[src/rtl/esm_slot_scheduler_if.sv]
// Slot scheduler port bundle: allocation, mark, issue handshake and status.
// master drives requests; slave is the scheduler.
interface esm_slot_scheduler_if #(
  parameter int BS = 16
);
  localparam int BSW = $clog2(BS);

  logic           flush;
  logic           alloc_req;
  logic           alloc_gnt;
  logic [BSW-1:0] alloc_idx;
  logic           mark_valid;
  logic [BSW-1:0] mark_idx;
  logic           issue_valid;
  logic           issue_ready;
  logic [BSW-1:0] issue_idx;
  logic [BSW:0]   free_count;
  logic [BSW:0]   ready_count;
  logic           mark_err;

  modport master (
    output flush, alloc_req, mark_valid, mark_idx, issue_ready,
    input  alloc_gnt, alloc_idx, issue_valid, issue_idx,
    input  free_count, ready_count, mark_err
  );

  modport slave (
    input  flush, alloc_req, mark_valid, mark_idx, issue_ready,
    output alloc_gnt, alloc_idx, issue_valid, issue_idx,
    output free_count, ready_count, mark_err
  );
endinterface

[src/rtl/esm_slot_scheduler.sv]
// Shuffle-buffer slot scheduler: allocates free slots, issues ready slots in LFSR order.
// Define ESM_SCHED_LINEAR_EN to always issue the lowest-indexed ready slot instead.
module esm_slot_scheduler #(
  parameter int          BS        = 16,
  parameter logic [15:0] LFSR_SEED = 16'hACE1
) (
  input  logic             clk,
  input  logic             rst,
  esm_slot_scheduler_if.slave sif
);
  localparam int BSW = $clog2(BS);

  typedef enum logic [1:0] {IDLE, PICK, ISSUE} state_e;

  state_e         state_q, state_d;
  logic [BS-1:0]  occ_q, occ_d;
  logic [BS-1:0]  rdy_q, rdy_d;
  logic [15:0]    lfsr_q, lfsr_d;
  logic           valid_q, valid_d;
  logic           err_q, err_d;
  logic [BSW-1:0] idx_q, idx_d;

  logic [BSW:0]   free_cnt, rdy_cnt;
  logic [BSW-1:0] free_idx, sel_idx;
  logic [15:0]    k, cnt;
  logic           found;

  function automatic logic [BSW:0] popcnt(input logic [BS-1:0] v);
    logic [BSW:0] s;
    s = '0;
    for (int i = 0; i < BS; i++) s = s + {{BSW{1'b0}}, v[i]};
    return s;
  endfunction

  assign free_cnt = (BSW+1)'(BS) - popcnt(occ_q);
  assign rdy_cnt  = popcnt(rdy_q);

  always_comb begin
    free_idx = '0;
    for (int i = BS - 1; i >= 0; i--) begin
      if (!occ_q[i]) free_idx = BSW'(i);
    end
  end

  // k-th set bit of rdy, counting from bit 0
  always_comb begin
`ifdef ESM_SCHED_LINEAR_EN
    k = 16'd0;
`else
    k = (rdy_cnt == '0) ? 16'd0 : lfsr_q % 16'(rdy_cnt);
`endif
    sel_idx = '0;
    cnt     = 16'd0;
    found   = 1'b0;
    for (int i = 0; i < BS; i++) begin
      if (rdy_q[i] && !found) begin
        if (cnt == k) begin
          sel_idx = BSW'(i);
          found   = 1'b1;
        end
        cnt = cnt + 16'd1;
      end
    end
  end

  assign sif.alloc_gnt   = sif.alloc_req && (free_cnt != '0);
  assign sif.alloc_idx   = free_idx;
  assign sif.issue_valid = valid_q;
  assign sif.issue_idx   = idx_q;
  assign sif.free_count  = free_cnt;
  assign sif.ready_count = rdy_cnt;
  assign sif.mark_err    = err_q;

  always_comb begin
    state_d = state_q;
    occ_d   = occ_q;
    rdy_d   = rdy_q;
    valid_d = valid_q;
    err_d   = err_q;
    idx_d   = idx_q;
    lfsr_d  = {lfsr_q[14:0],
               lfsr_q[15] ^ lfsr_q[13] ^ lfsr_q[12] ^ lfsr_q[10]};
    if (sif.flush) begin
      occ_d   = '0;
      rdy_d   = '0;
      err_d   = 1'b0;
      valid_d = 1'b0;
      state_d = IDLE;
    end else begin
      if (sif.alloc_gnt) occ_d[free_idx] = 1'b1;
      // marks are judged on pre-edge occupancy
      if (sif.mark_valid) begin
        if (occ_q[sif.mark_idx] && !rdy_q[sif.mark_idx])
          rdy_d[sif.mark_idx] = 1'b1;
        else
          err_d = 1'b1;
      end
      unique case (state_q)
        IDLE: begin
          if (rdy_cnt != '0) state_d = PICK;
        end
        PICK: begin
          if (rdy_cnt != '0) begin
            idx_d   = sel_idx;
            valid_d = 1'b1;
            state_d = ISSUE;
          end else begin
            state_d = IDLE;
          end
        end
        ISSUE: begin
          if (sif.issue_ready) begin
            occ_d[idx_q] = 1'b0;
            rdy_d[idx_q] = 1'b0;
            valid_d      = 1'b0;
            state_d      = (popcnt(rdy_d) != '0) ? PICK : IDLE;
          end
        end
        default: state_d = IDLE;
      endcase
    end
  end

  always_ff @(posedge clk or posedge rst) begin
    if (rst) begin
      state_q <= IDLE;
      occ_q   <= '0;
      rdy_q   <= '0;
      lfsr_q  <= LFSR_SEED;
      valid_q <= 1'b0;
      err_q   <= 1'b0;
      idx_q   <= '0;
    end else begin
      state_q <= state_d;
      occ_q   <= occ_d;
      rdy_q   <= rdy_d;
      lfsr_q  <= lfsr_d;
      valid_q <= valid_d;
      err_q   <= err_d;
      idx_q   <= idx_d;
    end
  end
endmodule
[src/flat_wrapper.sv]
// flat-port wrapper written by rule: the top's interface ports become plain ports
module esm_slot_scheduler_flat 
#(
  parameter int          BS        = 16,
  parameter logic [15:0] LFSR_SEED = 16'hACE1
)
  (clk, rst, sif_flush, sif_alloc_req, sif_mark_valid, sif_mark_idx, sif_issue_ready, sif_alloc_gnt, sif_alloc_idx, sif_issue_valid, sif_issue_idx, sif_free_count, sif_ready_count, sif_mark_err);
  esm_slot_scheduler_if #(.BS(BS)) sif_i ();
  input  logic clk;
  input  logic rst;
  input wire logic [$bits(sif_i.flush)-1:0] sif_flush;
  input wire logic [$bits(sif_i.alloc_req)-1:0] sif_alloc_req;
  input wire logic [$bits(sif_i.mark_valid)-1:0] sif_mark_valid;
  input wire logic [$bits(sif_i.mark_idx)-1:0] sif_mark_idx;
  input wire logic [$bits(sif_i.issue_ready)-1:0] sif_issue_ready;
  output wire logic [$bits(sif_i.alloc_gnt)-1:0] sif_alloc_gnt;
  output wire logic [$bits(sif_i.alloc_idx)-1:0] sif_alloc_idx;
  output wire logic [$bits(sif_i.issue_valid)-1:0] sif_issue_valid;
  output wire logic [$bits(sif_i.issue_idx)-1:0] sif_issue_idx;
  output wire logic [$bits(sif_i.free_count)-1:0] sif_free_count;
  output wire logic [$bits(sif_i.ready_count)-1:0] sif_ready_count;
  output wire logic [$bits(sif_i.mark_err)-1:0] sif_mark_err;
  assign sif_i.flush = sif_flush;
  assign sif_i.alloc_req = sif_alloc_req;
  assign sif_i.mark_valid = sif_mark_valid;
  assign sif_i.mark_idx = sif_mark_idx;
  assign sif_i.issue_ready = sif_issue_ready;
  assign sif_alloc_gnt = sif_i.alloc_gnt;
  assign sif_alloc_idx = sif_i.alloc_idx;
  assign sif_issue_valid = sif_i.issue_valid;
  assign sif_issue_idx = sif_i.issue_idx;
  assign sif_free_count = sif_i.free_count;
  assign sif_ready_count = sif_i.ready_count;
  assign sif_mark_err = sif_i.mark_err;
  esm_slot_scheduler #(.BS(BS), .LFSR_SEED(LFSR_SEED)) u_core (.clk(clk), .rst(rst), .sif(sif_i));
endmodule
[config.mk]
export PLATFORM = ihp-sg13g2
export DESIGN_NAME = esm_slot_scheduler_flat
export DESIGN_NICKNAME = d
export VERILOG_FILES = /design/src/rtl/esm_slot_scheduler_if.sv /design/src/rtl/esm_slot_scheduler.sv /design/src/flat_wrapper.sv
export SDC_FILE = /design/constraint.sdc
export NUM_CORES = 1
export LEC_CHECK = 0
export BUFFER_PORTS_ARGS = -buffer_cell sg13g2_buf_2
export CAP_MARGIN = 20
export CORE_ASPECT_RATIO = 1.4
export CORE_MARGIN = 20
export CORE_UTILIZATION = 50
export CTS_BUF_LIST = sg13g2_buf_8
export DETAILED_ROUTE_END_ITERATION = 10
export PLACE_DENSITY = 0.61
export RECOVER_POWER = 25
export SYNTH_ARGS = -nofsm -noshare
export SYNTH_HDL_FRONTEND = slang
export SYNTH_SLANG_ARGS = --single-unit
export TNS_END_PERCENT = 20
[constraint.sdc]
create_clock -name clk -period 30 [get_ports clk]
set_clock_uncertainty 0.2 [all_clocks]
set_input_delay 1.5 -clock clk [delete_from_list [all_inputs] [get_ports clk]]
set_output_delay 1.5 -clock clk [all_outputs]
set_load 0.01 [all_outputs]
==> summary.txt, run 1 <==
Floorplanning
  – Core area: 0.0481 mm^2
  – Site Rows: just under 70
  – Tap Count: 0
  – Die W: between 200 and 250 um
  – Die height: between 300 and 400 um
  – Die ar.: 0.0687 mm^2
  – Boundary Pins: 31
  – Starting Density: about half

Drt
  – Vias post-DR: between 15000 and 20000
  – Drt pass-1 iters: 5
  – Starting DRT DRC Count: between 1000 and 1500
  – # DRC: 0
  – Antenna-violating nets left: 0
  – Post-DR wirelength/cell: ~27 um
  – Total wire length: 56300 um
  – DR vias/cell: ~7.4

CTS
  – Worst-Skew Late Latency: 0.18 ns
  – CTS Root Cell: buf_8
  – Total CTS buffers: 9
  – Hold_buf cts: 0
  – CTS tree: done
  – Worst-path clk slew: 0.04 ns
  – Post-CTS sizing: 0
  – Clk sinks: 56
  – H-tree levels: 3
  – Clock Path Buffers: 2
  – Post-CTS Setup Repair Bufs: 0

Outcome
  – Status: completed

Synthesis
  – Cell Area, Synth: 0.0246 mm^2
  – Most used DFF post-synth: dfrbpq_1
  – Warnings, synthesis: 1
  – Dominant cells by area after synthesis: dfrbpq_1 (11%), a21oi_1 (8.6%), o21ai_1 (6.5%), xnor2_1 (6.0%), buf_1 (5.7%)
  – Synth cell types: between 40 and 50
  – Synth area leader: dfrbpq_1
  – Synthesized Nets: ~2200
  – Sequential area share after synthesis: ~11%
  – #FFs+latches synth: between 50 and 60
  – Most common cell in the netlist: a21oi_1
  – Mean area per synthesized cell: approximately 11 um^2
  – Gate Count Post-Synth: ~2200
  – Synth top area share: between 10% and 20%
  – Post-synth top cells: a21oi_1 (233), buf_1 (194), nor2_1 (186)

STA
  – Slew headroom: around 78%
  – Worst slew pin tran: 0.562 ns
  – Setup ws final: 10.74 ns
  – Fin crit share: 64.2%
  – Finish-stage setup viols: 0
  – Slew Viols, Final: 0
  – RSZ-0062 raised after global routing: false
  – Fmax: roughly 0.052 GHz
  – Setup tns final: 0 ns
  – Fin crit period: approximately 19 ns
  – Pins over their fanout limit: 0
  – Final Hold Fails: 0

Global routing
  – Metal4 Track Usage GR: 0.657%
  – GR peak layer: Metal2
  – Gr ovfl total: 0
  – First-pass GRT wire length: approximately 89000 um
  – Largest net degree at the start of global routing: 9
  – GRT Metal2 Usage: a little under a third
  – Initial antenna violation count: 0
  – Total Routing Usage GR: 10.6%
  – Metal3 usage: 13.5%
  – Vias in the first global route: between 10000 and 15000

Critical path
  – WP data arrival: 19.12 ns
  – Data required time of the worst path: approximately 30 ns
  – Worst stage delay on the critical path: 0.45 ns
  – Crit-path max FO: 8
  – Worst Path Buf+Inv: 4
  – Crit path max-delay family: compound AO/OA/AOI/OAI gates
  – Setup crit end kind: flop
  – CP dominant cell by count: a221oi_1
  – Critical path class: reg -> reg
  – Critical path launch point type: flop
  – CP max stage cell: a221oi_1

Cells and area
  – Fill count: between 3000 and 4000
  – Multi-input logic area: 0.0182 mm^2
  – Nets: between 2000 and 2500
  – Area delta synth->final: -7.43%
  – Core Util, Final: a little under half
  – Design Area, Final: about 0.023 mm^2
  – Antenna cell count: 0
  – Flip-flop and latch area: roughly 0.0027 mm^2
  – Layout cell share with drive strength beyond 1: under 10%

Place
  – Post-Place Worst Slack: between 10 and 15 ns
  – DPL Wire Length: approximately 46000 um
  – Post-DP Area: 0.0225 mm^2
  – Port Buffers: 30
  – GPL Wtd Cong: 0.488

Min path
  – Worst hold-check path type: reg -> reg

Power
  – VDD IR max: 0.166 mV
  – Pwr Density: approximately 7.3 mW/mm^2
  – Leak: roughly 1.6 uW
  – Total power draw: ~170 uW

Job
  – MaxCap Viol Count: 0
[kinds of logic (layout without fill, tap and decap cells)]
group | after synthesis | in the layout | synth area share (%)
DFF | 56 | 56 | 11.2
and+or+nand+nor | 949 | 949 | 35.3
buffers and inverters | 416 | 241 | 14.8
muxes | 49 | 49 | 3.78
AOI/OAI and AO/OA | 637 | 637 | 27.3
xor gates and xnor gates | 128 | 128 | 7.56
[routing by layer]
| layer | share of wire, % | wire (um) |
|---|---|---|
| Metal4 | 9.3 | 5240 |
| Metal3 | 37 | 20800 |
| Metal2 | 54 | 30200 |
| Metal5 | 0 | 0 |
[final cells by class]
cell class,count,share of cell area [%]
multi-input cells,1763,79.9
flip-flops and latches,56,12.1
repair buffers,151,5.03
inverters,81,2.03
clock buffers,9,0.933
[metrics by stage]
| step | instances | hold WS, ns |
|---|---|---|
| after global routing | 2060 | 0.0240 |
| after detailed placement | 2051 | 0.00854 |
| after CTS | 2060 | 0.0193 |
| after floorplan | 2235 | -0.00893 |
| final | 2060 | 0.0188 |
| after global placement | 2051 | 0.0164 |
[registers in the layout, summed over array words and instances (netlist names)]
name and flops:
u_core.lfsr_q 16, u_core.occ_q 16, u_core.rdy_q 16, u_core.sif.issue_idx 4, u_core.state_q 2, u_core.sif.issue_valid 1
u_core.sif.mark_err 1
[path summary, 6_finish.rpt]
check | from | end | slack, ns | depth (start not counted)
max in group asynchronous | rst | u_core.rdy_q[12] | 27.40 | 5
worst min-delay path | u_core.lfsr_q[1] | u_core.lfsr_q[2] | 0.02 | 0
worst max-delay path | u_core.rdy_q[0] | u_core.sif.issue_idx[3] | 10.74 | 89
worst max register to register | u_core.rdy_q[0] | u_core.sif.issue_idx[3] | 10.74 | 89
worst min register to register | u_core.lfsr_q[1] | u_core.lfsr_q[2] | 0.02 | 0
min in group asynchronous | rst | u_core.lfsr_q[2] | 1.38 | 2
[cell usage in the layout (no fill, tap or decap), types with 2 or more instances in the layout]
cell type | synthesis | layout
inv_2 | 4 | 3
and2_1 | 77 | 77
nand2b_1 | 45 | 45
nor2_2 | 7 | 7
nor2b_1 | 62 | 62
nor4_2 | 8 | 8
mux4_1 | 2 | 2
and4_1 | 12 | 12
nand4_1 | 31 | 31
a21oi_1 | 233 | 233
nand3_1 | 92 | 92
inv_4 | 3 | 3
or4_1 | 12 | 12
nand3b_1 | 14 | 14
nand2_1 | 177 | 177
o21ai_1 | 176 | 176
and3_2 | 10 | 10
nand2_2 | 8 | 8
nor2_1 | 186 | 186
and3_1 | 31 | 31
nor3_1 | 80 | 80
inv_1 | 74 | 75
buf_2 | 82 | 27
xor2_1 | 26 | 26
or2_1 | 35 | 35
dfrbpq_1 | 56 | 56
a221oi_1 | 87 | 87
a21o_2 | 2 | 2
xnor2_1 | 102 | 102
a22oi_1 | 43 | 43
mux2_1 | 47 | 47
or3_1 | 27 | 27
nor3_2 | 8 | 8
a21oi_2 | 17 | 17
buf_1 | 194 | 124
buf_8 | 19 | 9
a21o_1 | 79 | 79
nor4_1 | 25 | 25
[where the power goes]
part           switching [uW]  internal [uW]  total, uW
sequential              0.446           99.5        100
combinational            14.4           8.91       23.6
clock                    19.4           22.1       42.9
(Power assumes the default switching activity.)
==> run 2: changes to the inputs <==
- clock period: 30 -> 19.05 ns (I/O delays scaled with it)
==> run 2 against run 1 <==
Utilization grew 1.3 points. Register-to-register slack lost 9.4 ns. Critical path depth grew 10. Die area is the same. Combinational power grew 60%. Sequential share of layout area shrank 0.33 points. Critical path type unchanged.
==> summary.txt, run 2 (synthesized netlist as in run 1, its figures left out) <==
Cells and area
  – Core Util, Final: 48.6% (+1.3 points)
  – Layout cell share with drive strength beyond 1: 5.89% (+0.84 points)
  – Top flop regs: u_core.lfsr_q (16), u_core.occ_q (16), u_core.rdy_q (16)
  – Most frequent cells in the layout: a21oi_1 (233), buf_1 (187), nor2_1 (184)
  – Commonest non-fill, non-tap cell in the layout: a21oi_1
  – Area delta synth->final: -4.82%
  – Antenna cell count: 0 (unchanged)
  – Nets: 2152 (+3.9%)

STA
  – Worst slew pin tran: 0.444 ns (-0.119 ns)
  – Final Hold Fails: 0 (unchanged)
  – Finish-stage setup viols: 0 (unchanged)
  – Setup tns final: 0 ns (unchanged)
  – Pins over their fanout limit: 0 (unchanged)
  – Hold_ws: 0.0282 ns (+0.00939 ns)
  – Fmax: 0.0565 GHz (+8.8%)
  – Fin crit period: 17.71 ns (-1.56 ns)
  – Fin crit share: 93.0% (+29 points)
  – Slew headroom: 82.3% (+4.7 points)
  – Slew Viols, Final: 0 (unchanged)

Drt
  – Post-DR wirelength/cell: 26.9 um (-1.7%)
  – Drt pass-1 iters: 7 (+2)
  – Antenna-violating nets left: 0 (unchanged)
  – Total wire length: 57500 um (+2.2%)
  – Vias post-DR: 15663 (+2.1%)
  – # DRC: 0 (unchanged)
  – Starting DRT DRC Count: 1366 (+20%)
  – DR vias/cell: 7.32 (-1.7%)

Floorplanning
  – Die ar.: 0.0687 mm^2 (unchanged)
  – Die W: 227 um (unchanged)
  – Core area: 0.0481 mm^2 (unchanged)
  – Site Rows: 68 (unchanged)
  – Boundary Pins: 31 (unchanged)
  – Die height: 302 um (unchanged)
  – Starting Density: 51.1% (unchanged)
  – Tap Count: 0 (unchanged)

Critical path
  – Worst Path Buf+Inv: 13 (+9)
  – Crit-path max FO: 8 (unchanged)
  – Data required time of the worst path: 18.89 ns (-10.97 ns)
  – Critical path launch point type: flop
  – CP dominant cell by count: a221oi_1
  – Critical path class: reg -> reg
  – Worst stage delay on the critical path: 0.37 ns (-0.08 ns)
  – Setup crit end kind: flop
  – CP max stage cell: a221oi_1
  – WP data arrival: 17.55 ns (-1.57 ns)
  – Crit path max-delay family: compound AO/OA/AOI/OAI gates

Outcome
  – Status: completed

Power
  – Total power draw: 261 uW (+57%)
  – Leak: 1.60 uW (-2.2%)
  – Pwr Density: 11.2 mW/mm^2 (+53%)
  – VDD IR max: 0.638 mV (+280%)

Min path
  – Worst hold-check path type: reg -> reg

Global routing
  – Largest net degree at the start of global routing: 9 (unchanged)
  – First-pass GRT wire length: 88800 um (+0.28%)
  – Total Routing Usage GR: 10.6% (+0.014 points)
  – Initial antenna violation count: 0 (unchanged)
  – Vias in the first global route: 13903 (+1.1%)
  – Gr ovfl total: 0 (unchanged)

CTS
  – CTS Root Cell: buf_8
  – Worst-Skew Late Latency: 0.18 ns (about the same)
  – Worst-path clk slew: 0.04 ns (about the same)
  – H-tree levels: 3 (unchanged)
  – Clock Path Buffers: 2 (unchanged)
  – Total CTS buffers: 9 (unchanged)
  – CTS tree: done
  – Clk sinks: 56 (unchanged)

Place
  – GPL Wtd Cong: 0.493 (+1.1%)
  – Port Buffers: 30 (unchanged)
  – DPL Wire Length: 46600 um (+0.44%)

Job
  – MaxCap Viol Count: 0 (unchanged)
==> run 2: cell types whose count changed in the layout (fill, tap and decap cells not counted), sizes merged <==
cell,previous run,this run
buf,160,240
==> run 2: what timing repair did <==
action | CTS | global route
setup buffers | 0 | 79
hold buffers | 0 | 0
gates resized for setup | 0 | 5
endpoints found under the setup margin | 0 | 4
==> run 2: path summary, 6_finish.rpt <==
path,end,start,slack (ns),depth (start not counted)
setup reg to reg,u_core.sif.issue_idx[0],u_core.rdy_q[10],1.34,99
hold / removal,u_core.lfsr_q[2],u_core.lfsr_q[1],0.03,0
min in group asynchronous,u_core.lfsr_q[2],rst,0.88,2
setup / recovery,u_core.sif.issue_idx[0],u_core.rdy_q[10],1.34,99
max in group asynchronous,u_core.lfsr_q[10],rst,16.58,7
hold reg to reg,u_core.lfsr_q[2],u_core.lfsr_q[1],0.03,0
==> run 2: final cells by class <==
class,count,area [um^2]
inverter,81,463
sequential,56,2740
multi-input combinational,1763,18200
clock buffer,9,212
fill,3118,24700
timing repair buffer,231,1760
==> run 2: metrics by stage <==
step / std cells / area (um^2) / setup slack [ns]
global route: 2140 / 23400 / -0.0924
CTS: 2061 / 22800 / 0.153
floorplan: 2235 / 24600 / 4.35
detailed placement: 2052 / 22500 / 0.190
global placement: 2052 / 22500 / 0.966
finish: 2140 / 23400 / 1.34
==> run 2: report_power, final <==
group	switching [uW]	internal [uW]	total [uW]
Sequential	0.705	157	158
Clock	30.0	34.8	66.1
Combinational	23.0	14.4	37.7
==> run 2: layer usage <==
metal,track usage (%),wire length [um],share of wire (%)
Metal2,30.2,31000,54
Metal3,13.6,21100,37
Metal4,0.708,5460,9.5
Metal5,0,4,0.0070
==> run 3: changes to the inputs <==
- CORE_ASPECT_RATIO: 1.4 -> 1.75
- SLEW_MARGIN: unset -> 20
==> run 3 against run 2 <==
Largest cell class unchanged. Fmax decreased by 0.62%. First-iteration DRC count increased by 28%. Via count increased by 4.0%. Global-route usage increased by 0.82 points. Worst hold slack improved by 0.024 ns. Design area decreased by 0.33%. Utilization about the same.
==> summary.txt, run 3 (synthesized netlist as in run 1, its figures left out) <==
Floorplanning
  – Die ar.: 0.0692 mm^2 (+0.65%)
  – Starting Density: 51.2% (+0.14 points)
  – Die W: 208 um (-8.7%)
  – Site Rows: 76 (+12%)
  – Boundary Pins: 31 (unchanged)
  – Core area: 0.0480 mm^2 (-0.27%)
  – Die height: 333 um (+10%)
  – Tap Count: 0 (unchanged)

Drt
  – Drt pass-1 iters: 5 (-2)
  – # DRC: 0 (unchanged)
  – Post-DR wirelength/cell: 28.9 um (+7.6%)
  – Starting DRT DRC Count: 1747 (+28%)
  – DR vias/cell: 7.64 (+4.4%)
  – Vias post-DR: 16290 (+4.0%)
  – Total wire length: 61600 um (+7.1%)
  – Antenna-violating nets left: 0 (unchanged)

Job
  – MaxCap Viol Count: 0 (unchanged)

STA
  – Final Hold Fails: 0 (unchanged)
  – Fin crit period: 17.82 ns (+0.111 ns)
  – Fmax: 0.0561 GHz (-0.62%)
  – Slew Viols, Final: 0 (unchanged)
  – Finish-stage setup viols: 0 (unchanged)
  – Pins over their fanout limit: 0 (unchanged)
  – Slew headroom: 75.6% (-6.8 points)
  – Hold_ws: 0.0517 ns (+0.0236 ns)
  – Fin crit share: 93.5% (+0.58 points)
  – Worst slew pin tran: 0.613 ns (+0.169 ns)

CTS
  – Worst-path clk slew: 0.03 ns (about the same)
  – Clock Path Buffers: 2 (unchanged)
  – Clk sinks: 56 (unchanged)
  – Worst-Skew Late Latency: 0.18 ns (about the same)
  – H-tree levels: 3 (unchanged)
  – Total CTS buffers: 9 (unchanged)
  – CTS Root Cell: buf_8
  – CTS tree: done

Cells and area
  – Design Area, Final: 0.0233 mm^2 (-0.33%)
  – Most frequent cells in the layout: a21oi_1 (233), nor2_1 (185), buf_1 (180)
  – Layout cell share with drive strength beyond 1: 5.77% (-0.12 points)
  – Core Util, Final: 48.6% (about the same)
  – Nets: 2143 (-0.42%)
  – Area delta synth->final: -5.14%
  – Top flop regs: u_core.lfsr_q (16), u_core.occ_q (16), u_core.rdy_q (16)
  – Finished Layout Cells: 2131 (-0.42%)
  – Commonest non-fill, non-tap cell in the layout: a21oi_1
  – Antenna cell count: 0 (unchanged)

Place
  – Port Buffers: 30 (unchanged)
  – Placed cells: 2050 (-0.097%)
  – Post-DP Area: 0.0225 mm^2 (about the same)
  – GPL Wtd Cong: 0.536 (+8.8%)
  – DPL Wire Length: 50600 um (+8.7%)

Critical path
  – Setup crit end kind: flop
  – Critical path class: reg -> reg
  – Crit-path max FO: 8 (unchanged)
  – Critical path launch point type: flop
  – Worst stage delay on the critical path: 0.37 ns (about the same)
  – CP max stage cell: a221oi_1
  – CP dominant cell by count: a221oi_1
  – Data required time of the worst path: 18.89 ns (about the same)
  – WP data arrival: 17.66 ns (+0.11 ns)

Global routing
  – Total Routing Usage GR: 11.5% (+0.82 points)
  – Metal4 Track Usage GR: 0.799% (+0.091 points)
  – GR peak layer: Metal2
  – Initial antenna violation count: 0 (unchanged)
  – Gr ovfl total: 0 (unchanged)
  – GRT Metal2 Usage: 34.9% (+4.7 points)
  – Metal3 usage: 12.5% (-1.2 points)
  – Largest net degree at the start of global routing: 9 (unchanged)
  – Vias in the first global route: 13699 (-1.5%)
  – First-pass GRT wire length: 94100 um (+6.0%)

Power
  – Total power draw: 262 uW (+0.14%)
  – Leak: 1.60 uW (-0.24%)
  – VDD IR max: 0.229 mV (-64%)
  – Pwr Density: 11.2 mW/mm^2 (+0.47%)

Outcome
  – Status: completed

Min path
  – Worst hold-check path type: reg -> reg
run 3: layout make-up:
cell class              count  area (um^2)
inverters                  81          463
fillers                  3119        24700
clock buffers               9          212
multi-input cells        1763        18200
flip-flops and latches     56         2740
repair buffers            222         1690
run 3: what timing repair did:
| action | 4_1_cts | 5_1_grt |
|---|---|---|
| cloned | 0 | 0 |
| resized for setup | 1 | 4 |
| hold endpoints to repair | 0 | 0 |
| hold buffers | 0 | 0 |
| setup buffers | 12 | 60 |
| setup endpoints to repair | 4 | 4 |
| pin swaps | 4 | 27 |
run 3: worst paths after layout:
check	startpoint	to	slack, ns	depth (start not counted)
worst max-delay path	u_core.rdy_q[8]	u_core.sif.issue_idx[0]	1.23	98
worst min-delay path	u_core.lfsr_q[3]	u_core.lfsr_q[4]	0.05	0
worst max register to register	u_core.rdy_q[8]	u_core.sif.issue_idx[0]	1.23	98
worst min register to register	u_core.lfsr_q[3]	u_core.lfsr_q[4]	0.05	0
max in group asynchronous	rst	u_core.lfsr_q[9]	16.66	6
min in group asynchronous	rst	u_core.occ_q[7]	0.99	2
run 3: per-layer routing:
layer | up-vias | wire length, um
Metal1 | 7544 | -
Metal2 | 7553 | 33100
Metal3 | 1181 | 19600
Metal4 | 12 | 8820
Metal5 | - | 67
run 3: critical path, delay by kind of cell (launching register included):
kind	cells	cell delay, ns
AOI/OAI and AO/OA	47	8.94
and+or+nand+nor	24	3.51
buffers and inverters	14	2.12
xor gates and xnor gates	9	1.85
muxes	4	0.76
DFF	1	0.31
run 3: where the power goes:
group / switching, uW / internal [uW] / total [uW]
Combinational: 23.5 / 14.3 / 38.1
Sequential: 0.707 / 157 / 158
Clock: 29.9 / 34.8 / 66.1
run 3: stage by stage:
stage                     setup TNS [ns]  setup slack (ns)
final                                  0              1.23
after global routing              -0.272           -0.0910
after CTS                              0            0.0679
after detailed placement           -1.66            -0.438
after global placement                 0             0.319
after floorplan                        0              4.35
